===== config.mk =====
export PLATFORM = asap7
export DESIGN_NAME = branch_resolve_unit
export DESIGN_NICKNAME = d
export VERILOG_FILES = /design/src/rtl/branch_resolve_unit.sv
export SDC_FILE = /design/constraint.sdc
export NUM_CORES = 1
export LEC_CHECK = 0
export BUFFER_PORTS_ARGS = -buffer_cell BUFx2_ASAP7_75t_R
export CAP_MARGIN = 25
export CORE_MARGIN = 0.5
export CORE_UTILIZATION = 58
export CORNER = BC
export CTS_CLUSTER_SIZE = 14
export DETAILED_ROUTE_END_ITERATION = 6
export PLACE_DENSITY_LB_ADDON = 0.15
export SLEW_MARGIN = 20
export SYNTH_ARGS = -nofsm -noshare
export SYNTH_HDL_FRONTEND = slang
export SYNTH_SLANG_ARGS = --single-unit

===== constraint.sdc =====
# times in ps, capacitances in fF
create_clock -name clk -period 580 [get_ports clk]
set_clock_uncertainty 5 [all_clocks]
set_input_delay 29 -clock clk [delete_from_list [all_inputs] [get_ports clk]]
set_output_delay 29 -clock clk [all_outputs]
set_load 0.5 [all_outputs]

===== src/rtl/branch_resolve_unit.sv =====
// MEM-stage branch resolution: checks the IF-stage BTB prediction against the actual
// outcome, trains the BTB, redirects IF on mispredict and keeps saturating statistics.
module branch_resolve_unit #(
  parameter int CNT_WIDTH = 16
) (
  input  logic                 clk,
  input  logic                 rst_n,
  input  logic                 mem_valid,
  input  logic                 mem_is_branch,
  input  logic                 mem_is_jump,
  input  logic [31:0]          mem_pc,
  input  logic                 mem_br_taken,
  input  logic [31:0]          mem_target,
  input  logic                 mem_pred_hit,
  input  logic                 mem_pred_taken,
  input  logic [31:0]          mem_pred_target,
  input  logic                 if_ready,
  input  logic                 clr_stats,
  output logic [31:0]          btb_mem_pc,
  output logic [31:0]          btb_target_in,
  output logic                 btb_replace,
  output logic                 btb_update,
  output logic                 btb_branch_result,
  output logic                 redirect_valid,
  output logic [31:0]          redirect_pc,
  output logic                 flush,
  output logic                 stall_mem,
  output logic [CNT_WIDTH-1:0] branch_count,
  output logic [CNT_WIDTH-1:0] mispredict_count
);

  typedef enum logic {IDLE, REDIRECT} state_t;

  state_t      state;
  logic        resolve;
  logic        ctrl;
  logic        act;
  logic        pred;
  logic        mispredict;
  logic        alloc;
  logic        train;
  logic [31:0] correct_pc;

  // mem_* inputs are only looked at while no redirect is outstanding.
  assign resolve    = (state == IDLE) & mem_valid;
  assign ctrl       = mem_is_branch | mem_is_jump;
  assign act        = mem_is_jump | (mem_is_branch & mem_br_taken);
  assign pred       = mem_pred_hit & mem_pred_taken;
  assign mispredict = ctrl ? ((act != pred) | (act & pred & (mem_pred_target != mem_target)))
                           : pred;
  assign correct_pc = act ? mem_target : mem_pc + 32'd4;
  assign alloc      = ctrl & ~mem_pred_hit & act;
  assign train      = ctrl & mem_pred_hit;

  assign stall_mem  = (state == REDIRECT);

  // NOTE: all state below uses non-blocking assignments so every register samples
  // the pre-edge values of the others, independent of statement order.
  always_ff @(posedge clk or negedge rst_n) begin
    if (!rst_n) begin
      state             <= IDLE;
      btb_mem_pc        <= '0;
      btb_target_in     <= '0;
      btb_replace       <= 1'b0;
      btb_update        <= 1'b0;
      btb_branch_result <= 1'b0;
      redirect_valid    <= 1'b0;
      redirect_pc       <= '0;
      flush             <= 1'b0;
    end else begin
      btb_replace <= resolve & alloc;
      btb_update  <= resolve & train;
      flush       <= 1'b0;

      if (resolve && (alloc || train)) begin
        btb_mem_pc        <= mem_pc;
        btb_target_in     <= mem_target;
        btb_branch_result <= act;
      end

      case (state)
        IDLE: begin
          if (resolve && mispredict) begin
            state          <= REDIRECT;
            flush          <= 1'b1;
            redirect_valid <= 1'b1;
            redirect_pc    <= correct_pc;
          end
        end
        REDIRECT: begin
          if (if_ready) begin
            state          <= IDLE;
            redirect_valid <= 1'b0;
          end
        end
        default: state <= IDLE;
      endcase
    end
  end

  // Counters saturate at all-ones; a clear wins over a same-cycle increment.
  always_ff @(posedge clk or negedge rst_n) begin
    if (!rst_n) begin
      branch_count     <= '0;
      mispredict_count <= '0;
    end else if (clr_stats) begin
      branch_count     <= '0;
      mispredict_count <= '0;
    end else if (resolve) begin
      if (ctrl && (branch_count != '1))
        branch_count <= branch_count + CNT_WIDTH'(1);
      if (mispredict && (mispredict_count != '1))
        mispredict_count <= mispredict_count + CNT_WIDTH'(1);
    end
  end

endmodule


==> results of run 1 <==
-- kinds of logic after synthesis --
group                  share of synthesized area
XOR/XNOR                                  0.0672
other                                   0.000401
AO/OA/AOI/OAI                              0.176
AND/OR/NAND/NOR                            0.198
buffers and inverters                     0.0926
flip-flops                                 0.466
-- power breakdown --
| group | total [uW] | internal [uW] | switching (uW) |
|---|---|---|---|
| Combinational | 361 | 199 | 162 |
| Clock | 374 | 225 | 149 |
| Sequential | 422 | 375 | 46.6 |
-- routing by layer --
metal / share of wire / vias up / track usage
M6: 0 / 0 / 0
M4: 0.14 / 181 / 0.0503
M7: 0 / - / 0
M5: 0.053 / 0 / 0.0544
M2: 0.29 / 4889 / 0.332
M3: 0.52 / 808 / 0.346
M1: - / 3436 / -
-- what timing repair did --
| item | 4_1_cts | 5_1_grt |
|---|---|---|
| hold buffers | 149 | 1 |
| gates resized for setup | 0 | 0 |
| endpoints found under the hold margin | 131 | 1 |
| setup buffers | 0 | 0 |
-- cells in the mapped netlist --
master and n:
AO31x2 4, AO221x1 1, BUFx3 1, NOR2x1 72
OR3x1 16, BUFx6f 5, NAND2x1 32, OA22x2 1
OA31x2 1, AOI21x1 7, NOR3x1 2, AO32x1 1
XOR2x1 4, AND4x1 11, AO21x2 7, OR2x2 22
AND5x2 3, OA211x2 34, OA21x2 6, OAI21x1 8
XNOR2x1 4, AO22x1 3, OR4x1 11, AOI211x1 1
INVx4 1, OA222x2 2, AOI22x1 2, XNOR2x2 22
AO21x1 106, AND3x1 37, TIEHIx1 1, BUFx12f 1
AND5x1 4, BUFx2 29, OAI22x1 1, XOR2x2 15
INVx1 156, AND2x2 15, DFFASRHQNx1 134, OR5x1 6
-- per-stage QoR --
stage          instances  hold WS, ps  power, uW  instance area, um^2  setup slack (ps)
3_5_place_dp        1229         34.3        753                  133               210
2_1_floorplan        922         7.10        621                  115               333
6_report            1410         1.78       1160                  149               258
4_1_cts             1409        0.290       1150                  149               257
3_3_place_gp        1228         34.0        749                  132               212
5_1_grt             1410        0.468       1190                  149               249
-- layout make-up --
cell class / count / area share
Tie cell: 134 / 0.0394
Timing Repair Buffer: 393 / 0.195
Clock buffer: 22 / 0.0301
Multi-Input combinational cell: 461 / 0.323
Tap cell: 100 / 0.0196
Sequential cell: 134 / 0.341
Inverter: 157 / 0.0464
Clock inverter: 9 / 0.00519
-- worst register-to-register path: cells and delay by family, from the launching register on --
kind	cells	stage delay, ps
AOI/OAI and AO/OA	3	93
buffers and inverters	2	81
and+or+nand+nor	2	76
DFF	1	54
-- sequential cells by signal, summed over array words and instances, names as in the netlist --
name and count:
btb_branch_result 1, btb_replace 1, redirect_pc 32, flush 1, redirect_valid 1, mispredict_count 16
btb_target_in 32, stall_mem 1, branch_count 16, btb_mem_pc 32, btb_update 1
-- worst max path at each step --
stage                             endpoint  slack (ps)
final                      redirect_pc[25]         258
after global routing       redirect_pc[29]         249
after CTS                  redirect_pc[28]         257
after detailed placement   redirect_pc[28]         210
after global placement     redirect_pc[29]         212
after floorplan           branch_count[12]         333
==> metrics.md, run 1 <==
| Metric | Value |
|---|---|
| Setup TNS | `0 ps` |
| Ports | `240` |
| Nets | `approximately 1,400` |
| Fmax | `3100 MHz` |
| Post-route ant nets | `0` |
| Finished Core Util | `0.807` |
| LEAKAGE | `0.0742 uW` |
| CP Class | `input port to flop` |
| CP Buf/Inv Count | `4` |
| Yosys warns | `1` |
| Most frequent cells in the layout | `388 x BUFx2, 156 x INVx1, 134 x DFFASRHQNx1, 134 x TIEHIx1, 106 x AO21x1` |
| Antenna diode instance count | `0` |
| Initial core utilization | `0.591` |
| Maximum clock path buffer count | `2` |
| PwrDens | `7770 nW/um^2` |
| Final Critical Period | `322 ps` |
| R2R Setup Slk | `259 ps` |
| Worst vdd ir | `around 2.7 mV` |
| Detailed Place HPWL | `1880 um` |
| Synth cell types | `40` |
| Critical path cell sequence | `BUFx2 > BUFx2 > AOI21x1 > BUFx3 > AO221x1 > OR5x1 > NOR3x1 > AO21x2 > INVx4 > OA211x2 > AO21x2` |
| Seq/Total Area, Yosys | `0.466` |
| Drt wl/cell | `1.98 um` |
| Status | `completed` |
| TritonCTS clock tree | `built` |
| CP endpoint kind | `flop` |
| Worst slew margin | `0.205` |
| # rows | `50` |
| Commonest non-fill, non-tap cell in the layout | `BUFx2` |
| I/O Buffers | `239` |
| DR pass1 iterations | `4` |
| Core Area | `roughly 180 um^2` |
| RSZ-0062 raised after global routing | `false` |
| Hold path cells | `4` |
| Reg2reg start | `stall_mem` |
| Seq. cell area | `50.8 um^2` |
| Clock Pin Slew Worst Setup and Hold Paths | `13 ps` |
| Routed vias/inst | `6.61` |
| Cell family with most CP delay | `compound AO/OA/AOI/OAI gates` |
| WP data required | `about 630 ps` |
| Maxcap violations | `0` |
| Hold crit path type | `input port to flop` |
| Filler cells | `830` |
| Syn_area_per_cell | `about 0.14 um^2` |
| Dominant cells by area after synthesis | `DFFASRHQNx1 47%, AO21x1 8.5%, INVx1 6.3%` |
| M2 WL | `slightly above 800 um` |
| RD Place Congestion | `0.580` |
| M3 wire length | `1440 um` |
| Die ar. | `217 um^2` |
| CTS buffer count | `17` |
| Worst path max stage delay | `65 ps` |
| Largest net degree at the start of global routing | `99` |
| Hold path start | `mem_target[27]` |
| GRT Resource Usage Total | `0.160` |
| Overflow after GRT | `0` |
| Via count | `about 9,300` |
| Setup violations, final | `0` |
| Clk root buf | `BUFx4` |
| Hold Fails Final Rpt | `0` |
| DIE HEIGHT | `about 15 um` |
| Clock latency on the worst-skew pair | `62 ps` |
| Worst Path Arrival | `369 ps` |
| CP max stage cell | `AO21x2` |
| Area Overhead vs Synth | `36.5%` |
| Total Wirelength | `2790 um` |
| FF+latch count, synth | `134` |
| M4 routed wirelength | `389 um` |
| Iteration-0 DRC count of the detailed router | `263` |
| Multi-input gate area | `48.2 um^2` |
| Crit path launch type | `input port` |
| First-pass GRT wire length | `4320 um` |
| Worst hold path endpoint | `btb_target_in[27]` |
| Die width | `14.7 um` |
| Top cell type by total area after synthesis | `DFFASRHQNx1` |
| Share of layout cells above drive strength 1 | `0.425` |
| Worst Tran Pin Value | `roughly 250 ps` |
| Htree depth | `4` |
| Clk sinks | `134` |
| R2R Path End | `btb_mem_pc[30]` |
| Mapped cell area | `approximately 110 um^2` |
| # DRC | `0` |
| Tcrit/Tclk final | `0.556` |
| Final Max Tran Viols | `0` |
| Vias in the first global route | `8,908` |
| Crit path from | `mem_br_taken` |
| Synth top area share | `0.466` |
| Levels on crit path | `11` |
| Reg2Reg Depth | `7` |
| Cell count after synthesis | `approximately 800` |
| Crit-path max FO | `around 50` |
Power figures use the tool's default switching activity.
==> run 2: changes to the inputs <==
Settings changed: CORE_UTILIZATION 58 to 49.
Clock period 580 ps to 260 ps, I/O delays scaled along.
==> run 2 against run 1 <==
  * Sequential share of layout area shrank 2.4 points
  * Sequential cell count did not move
  * Die area rose by 17%
  * Non-clock buffer count is 143 higher
  * First-iteration DRC count is 39% lower
  * Count of clock-buffer cells in the layout up 4
  * Cell area is 7.5% higher
  * Critical endpoint is now mispredict_count[11]
  * Largest cell class unchanged
  * Largest power group is now combinational cells
==> metrics.md, run 2 (same netlist as run 1, synthesis figures left out) <==
| Metric | Value |
|---|---|
| WP data required | `311 ps (was 627 ps)` |
| M3 wire length | `1500 um (was 1440 um)` |
| Htree depth | `4 (unchanged)` |
| Detailed Place HPWL | `1990 um (was 1880 um)` |
| Final Critical Period | `about 250 ps` |
| Hold Fails Final Rpt | `0 (unchanged)` |
| Core Area | `221 um^2 (was 184 um^2)` |
| Post-CTS setup buffers | `0 (unchanged)` |
| Maxcap violations | `0 (unchanged)` |
| Nets | `1,547 (was 1,404)` |
| Initial core utilization | `0.495 (was 0.591)` |
| Largest net degree at the start of global routing | `49 (was 99)` |
| Crit path launch type | `flop (was input port)` |
| Routed vias/inst | `6.36 (was 6.61)` |
| Tcrit/Tclk final | `0.968` |
| Hold crit path type | `input port to asynchronous set/reset pin (was input port to flop)` |
| Multi-input gate area | `48.2 um^2 (unchanged)` |
| I/O Buffers | `239 (unchanged)` |
| Critical path cell sequence | `OR5x1 > OR3x1 > OR3x1 > OR2x2 > AND5x1 > AO21x1 > OA211x2 (was BUFx2 > BUFx2 > AOI21x1 > BUFx3 > AO221x1 > OR5x1 > NOR3x1 > AO21x2 > INVx4 > OA211x2 > AO21x2)` |
| GRT Resource Usage Total | `0.144 (was 0.160)` |
| CP Class | `flop to flop (was input port to flop)` |
| Clk sinks | `134 (unchanged)` |
| First-pass GRT wire length | `4520 um (was 4320 um)` |
| Clock latency on the worst-skew pair | `63 ps (was 62 ps)` |
| Antenna diode instance count | `0 (unchanged)` |
| DIE HEIGHT | `15.9 um (was 14.7 um)` |
| DR pass1 iterations | `4 (unchanged)` |
| # rows | `55 (was 50)` |
| PwrDens | `16,900 nW/um^2 (was 7770 nW/um^2)` |
| Fmax | `between 3000 and 4000 MHz` |
| Seq. cell area | `50.8 um^2 (unchanged)` |
| M4 routed wirelength | `415 um (was 389 um)` |
| Overflow after GRT | `0 (unchanged)` |
| Crit-path max FO | `7 (was 49)` |
| Die width | `15.9 um (was 14.7 um)` |
| Iteration-0 DRC count of the detailed router | `161 (was 263)` |
| Post-route ant nets | `0 (unchanged)` |
| Setup violations, final | `0 (unchanged)` |
| Area Overhead vs Synth | `46.7% (was 36.5%)` |
| Status | `completed (unchanged)` |
| Top flop regs | `btb_mem_pc (32), btb_target_in (32), redirect_pc (32) (unchanged)` |
| Worst vdd ir | `5.30 mV (was 2.70 mV)` |
| CP Buf/Inv Count | `0 (was 4)` |
| CP endpoint kind | `flop (unchanged)` |
| Finished Core Util | `0.726 (was 0.807)` |
| Worst Tran Pin Value | `142 ps (was 254 ps)` |
| Most numerous cell on the critical path | `OR3x1` |
| Maximum clock path buffer count | `2 (unchanged)` |
| Cell family with most CP delay | `simple AND/OR/NAND/NOR gates (was compound AO/OA/AOI/OAI gates)` |
| Worst slew margin | `0.557 (was 0.205)` |
| Worst Path Arrival | `303 ps (was 369 ps)` |
| Fin worst setup slack | `8.33 ps (was 258 ps)` |
| Hold slack | `0.472 ps (was 1.78 ps)` |
| CTS buffer count | `17 (unchanged)` |
| Vias in the first global route | `9,251 (was 8,908)` |
| Total Wirelength | `2970 um (was 2790 um)` |
| Share of layout cells above drive strength 1 | `0.482 (was 0.425)` |
| M2 WL | `907 um (was 808 um)` |
| Drt wl/cell | `1.90 um (was 1.98 um)` |
| Worst path max stage delay | `46 ps (was 65 ps)` |
| # DRC | `0 (unchanged)` |
| Ports | `240 (unchanged)` |
| Clock Pin Slew Worst Setup and Hold Paths | `12 ps (was 13 ps)` |
| LEAKAGE | `0.0820 uW (was 0.0742 uW)` |
| Setup TNS | `0 ps (unchanged)` |
| Clk root buf | `BUFx4 (unchanged)` |
| TritonCTS clock tree | `built (unchanged)` |
| RD Place Congestion | `0.556 (was 0.580)` |
| Via count | `9,947 (was 9,314)` |
| DP Worst Slack | `14.5 ps (was 210 ps)` |
| Die ar. | `253 um^2 (was 217 um^2)` |
| Commonest non-fill, non-tap cell in the layout | `BUFx2 (unchanged)` |
| Final Max Tran Viols | `0 (unchanged)` |
| Most frequent cells in the layout | `508 x BUFx2, 156 x INVx1, 134 x DFFASRHQNx1, 134 x TIEHIx1, 106 x AO21x1 (was 388 x BUFx2, 156 x INVx1, 134 x DFFASRHQNx1, 134 x TIEHIx1, 106 x AO21x1)` |
| Filler cells | `1,091 (was 830)` |
| CP max stage cell | `DFFASRHQNx1 (was AO21x2)` |
| RSZ-0062 raised after global routing | `false (unchanged)` |
==> run 2: cell count changes in the layout (fill, tap and decap cells not counted), sizes merged <==
cell  delta
INV      -3
BUF    +147
==> run 2: what timing repair did <==
| item | CTS | global route |
|---|---|---|
| resized for setup | 0 | 0 |
| hold buffers | 260 | 6 |
| endpoints found under the hold margin | 156 | 6 |
==> run 2: path summary, 6_finish.rpt <==
| check | startpoint | to | slack, ps | cells after the start |
|---|---|---|---|---|
| min in group clk | clr_stats | mispredict_count[15] | 1 | 5 |
| min | rst_n | mispredict_count[4] | 0.5 | 5 |
| max | mispredict_count[6] | mispredict_count[11] | 8 | 7 |
| min reg2reg | redirect_valid | redirect_valid | 37 | 1 |
| max in group asynchronous | rst_n | btb_target_in[4] | 192 | 5 |
| max reg2reg | mispredict_count[6] | mispredict_count[11] | 8 | 7 |
==> run 2: metrics by stage <==
step	total power (uW)	cell area, um^2	std cells
detailed placement	1690	136	1266
floorplan	1390	115	922
global placement	1690	136	1266
global route	2780	160	1564
CTS	2690	160	1558
finish	2700	160	1564
==> run 2: worst min-delay path: stages <==
cell   delay (ps)
BUFx2          10
BUFx2          11
BUFx2          12
BUFx3          15
BUFx3          29
==> run 2: where the power goes <==
| part | internal [uW] | switching, uW | total (uW) |
|---|---|---|---|
| sequential | 837 | 101 | 937 |
| combinational | 544 | 398 | 942 |
| clock | 505 | 317 | 822 |
==> run 2: final cells by class <==
type                    instances  share of cell area
flip-flops and latches        134               0.317
multi-input cells             461               0.301
repair buffers                536               0.250
inverters                     157              0.0432
tie cells                     134              0.0366
clock buffers                  26              0.0294
well taps                     110              0.0200
clock inverters                 6             0.00282
==> run 2: per-layer routing <==
metal,global-route usage,up-vias,share of wire
M7,0,-,0
M6,0,0,0
M5,0.0432,0,0.048
M4,0.0528,176,0.14
M3,0.303,824,0.51
M2,0.308,5224,0.31
M1,-,3723,-
==> run 3: changes to the inputs <==
Settings changed: CORE_UTILIZATION 49 to 50, CTS_BUF_LIST set to BUFx2_ASAP7_75t_R.
==> run 3 against run 2 <==
  * Combinational power up 0.8%
  * Non-clock buffer count rose by 17
  * Core utilization up 1.5 points
  * Global-route usage up 0.32 points
  * Critical endpoint is now btb_target_in[10]
  * Via count grew 1.4%
  * Largest power group unchanged
  * Cell area fell by 0.89%
  * Critical path depth is the same
  * Setup slack got worse by 2.9 ps
==> metrics.md, run 3 (same netlist as run 1, synthesis figures left out) <==
| Metric | Value |
|---|---|
| Worst path max stage delay | `46 ps (about the same)` |
| Int Pwr | `1510 uW (was 1890 uW)` |
| RSZ-0062 raised after global routing | `false (unchanged)` |
| WP data required | `303 ps (was 311 ps)` |
| Logic pwr share | `0.409 (was 0.349)` |
| Die width | `15.8 um (was 15.9 um)` |
| Ports | `240 (unchanged)` |
| CP Class | `flop to flop (unchanged)` |
| Die ar. | `249 um^2 (was 253 um^2)` |
| Iteration-0 DRC count of the detailed router | `168 (was 161)` |
| CP endpoint kind | `flop (unchanged)` |
| RD Place Congestion | `0.587 (was 0.556)` |
| Routed vias/inst | `6.39 (was 6.36)` |
| Clk sinks | `134 (unchanged)` |
| Commonest non-fill, non-tap cell in the layout | `BUFx2 (unchanged)` |
| Sw Ratio | `0.351 (was 0.302)` |
| GRT Resource Usage Total | `0.147 (was 0.144)` |
| DP Worst Slack | `5.32 ps (was 14.5 ps)` |
| Status | `completed (unchanged)` |
| Via count | `10,084 (was 9,947)` |
| Nets | `1,564 (was 1,547)` |
| Share of layout cells above drive strength 1 | `0.488 (was 0.482)` |
| Initial core utilization | `0.509 (was 0.495)` |
| Clk network pwr share | `0.189 (was 0.304)` |
| R2R Setup Slk | `5 ps (was 8 ps)` |
| Tcrit/Tclk final | `0.979 (was 0.968)` |
| Reg2Reg Depth | `7 (unchanged)` |
| First-pass GRT wire length | `4590 um (was 4520 um)` |
| Worst Tran Pin Value | `174 ps (was 142 ps)` |
| Clk root buf | `BUFx2 (was BUFx4)` |
| Filler cells | `1,062 (was 1,091)` |
| Worst vdd ir | `4.47 mV (was 5.30 mV)` |
| Maximum clock path buffer count | `2 (unchanged)` |
| Reg2reg start | `stall_mem (was mispredict_count[6])` |
| # rows | `54 (was 55)` |
| Antenna diode instance count | `0 (unchanged)` |
| Crit path launch type | `flop (unchanged)` |
| Setup violations, final | `0 (unchanged)` |
| CTS buffer count | `17 (unchanged)` |
| CP Buf/Inv Count | `2 (was 0)` |
| Drt wl/cell | `1.93 um (was 1.90 um)` |
| Final Max Tran Viols | `0 (unchanged)` |
| Total Wirelength | `3040 um (was 2970 um)` |
| PwrDens | `14,600 nW/um^2 (was 16,900 nW/um^2)` |
| Top flop regs | `btb_mem_pc (32), btb_target_in (32), redirect_pc (32) (unchanged)` |
| Most frequent cells in the layout | `539 x BUFx2, 156 x INVx1, 134 x DFFASRHQNx1, 134 x TIEHIx1, 106 x AO21x1 (was 508 x BUFx2, 156 x INVx1, 134 x DFFASRHQNx1, 134 x TIEHIx1, 106 x AO21x1)` |
| Largest net degree at the start of global routing | `49 (unchanged)` |
| Setup TNS | `0 ps (unchanged)` |
| Cell family with most CP delay | `compound AO/OA/AOI/OAI gates (was simple AND/OR/NAND/NOR gates)` |
| Hold crit path type | `input port to flop (was input port to asynchronous set/reset pin)` |
| Flop pwr share | `0.402 (was 0.347)` |
| R2R Path End | `btb_target_in[10] (was mispredict_count[11])` |
| DR pass1 iterations | `4 (unchanged)` |
| # DRC | `0 (unchanged)` |
| I/O Buffers | `239 (unchanged)` |
| Worst Path Arrival | `297 ps (was 303 ps)` |
| Fmax | `3930 MHz (was 3970 MHz)` |
| Most numerous cell on the critical path | `OA211x2 (was OR3x1)` |
| Clock Pin Slew Worst Setup and Hold Paths | `29 ps (was 12 ps)` |
| TritonCTS clock tree | `built (unchanged)` |
| CP max stage cell | `OR2x4 (was DFFASRHQNx1)` |
| Worst hold path endpoint | `btb_target_in[13]` |
| Hold Fails Final Rpt | `0 (unchanged)` |
| Post-route ant nets | `0 (unchanged)` |
| Overflow after GRT | `0 (unchanged)` |
| Worst slew margin | `0.455 (was 0.557)` |
| Critical path cell sequence | `OA211x2 > OA211x2 > OR2x4 > BUFx6f > NOR2x1 > AO21x1 > BUFx2 (was OR5x1 > OR3x1 > OR3x1 > OR2x2 > AND5x1 > AO21x1 > OA211x2)` |
| Maxcap violations | `0 (unchanged)` |
| Clock latency on the worst-skew pair | `61 ps (was 63 ps)` |
| LEAKAGE | `0.0800 uW (was 0.0820 uW)` |
| Vias in the first global route | `9,410 (was 9,251)` |
| Detailed Place HPWL | `2010 um (was 1990 um)` |
| DIE HEIGHT | `15.8 um (was 15.9 um)` |
| Htree depth | `4 (unchanged)` |
| Hold path cells | `5` |
| Fin worst setup slack | `5.42 ps (was 8.33 ps)` |
| Hold path start | `mem_target[13]` |
| Crit-path max FO | `31 (was 7)` |
| Sw Pwr | `814 uW (was 816 uW)` |
| Core Area | `214 um^2 (was 221 um^2)` |
| Final Critical Period | `255 ps (was 252 ps)` |
| Area Overhead vs Synth | `45.4% (was 46.7%)` |
## run 3: layer usage
layer,routed length [um],vias to the layer above,track usage,share of wire
M1,-,3757,-,-
M2,947,5339,0.317,0.31
M3,1550,823,0.308,0.51
M4,400,165,0.0492,0.13
M5,148,0,0.0480,0.049
M6,0,0,0,0
M7,0,-,0,0
## run 3: worst max-delay path by stage
stage	from	to	cells past startpoint
final	stall_mem	btb_target_in[10]	7
after global routing	stall_mem	btb_mem_pc[14]	7
after global placement	mem_target[15]	redirect_pc[29]	9
after CTS	mispredict_count[6]	mispredict_count[11]	7
after detailed placement	mem_target[15]	redirect_pc[28]	9
after floorplan	branch_count[0]	branch_count[12]	7
## run 3: timing repair
action	4_1_cts	5_1_grt
setup endpoints to repair	0	2
hold endpoints to repair	162	23
hold buffers	259	23
gates resized for setup	0	0
setup buffers	0	3
## run 3: cell type report
| cell class | count | area (um^2) | area share |
|---|---|---|---|
| clock buffers | 19 | 1.39 | 0.00873 |
| clock inverters | 12 | 0.977 | 0.00616 |
| inverters | 157 | 6.91 | 0.0436 |
| multi-input cells | 461 | 48.2 | 0.304 |
| flip-flops and latches | 134 | 50.8 | 0.320 |
| well taps | 108 | 3.15 | 0.0199 |
| tie cells | 134 | 5.86 | 0.0369 |
| repair buffers | 553 | 41.4 | 0.261 |
## run 3: worst register-to-register path, stage by stage, from the launching register on
cell	delay, ps
DFFASRHQNx1	45
OA211x2	36
OA211x2	32
OR2x4	46
BUFx6f	37
NOR2x1	16
AO21x1	13
BUFx2	13
## run 3: stage by stage
stage | cell area [um^2] | std cells | util | power, uW | hold slack [ps]
after floorplan | 115 | 922 | - | 1390 | -8.90
after global placement | 135 | 1262 | 0.632 | 1690 | 17.7
after detailed placement | 135 | 1262 | 0.632 | 1700 | 18.0
after CTS | 157 | 1552 | 0.732 | 2290 | -4.46
after global routing | 159 | 1578 | 0.741 | 2390 | 0.280
final | 159 | 1578 | 0.741 | 2320 | 3.28
## run 3: power by group through the flow
stage	sequential (uW)	clock, uW	combinational (uW)
floorplan	937	0	448
global placement	945	0	746
detailed placement	946	0	751
CTS	929	437	925
global route	939	459	990
finish	932	438	950
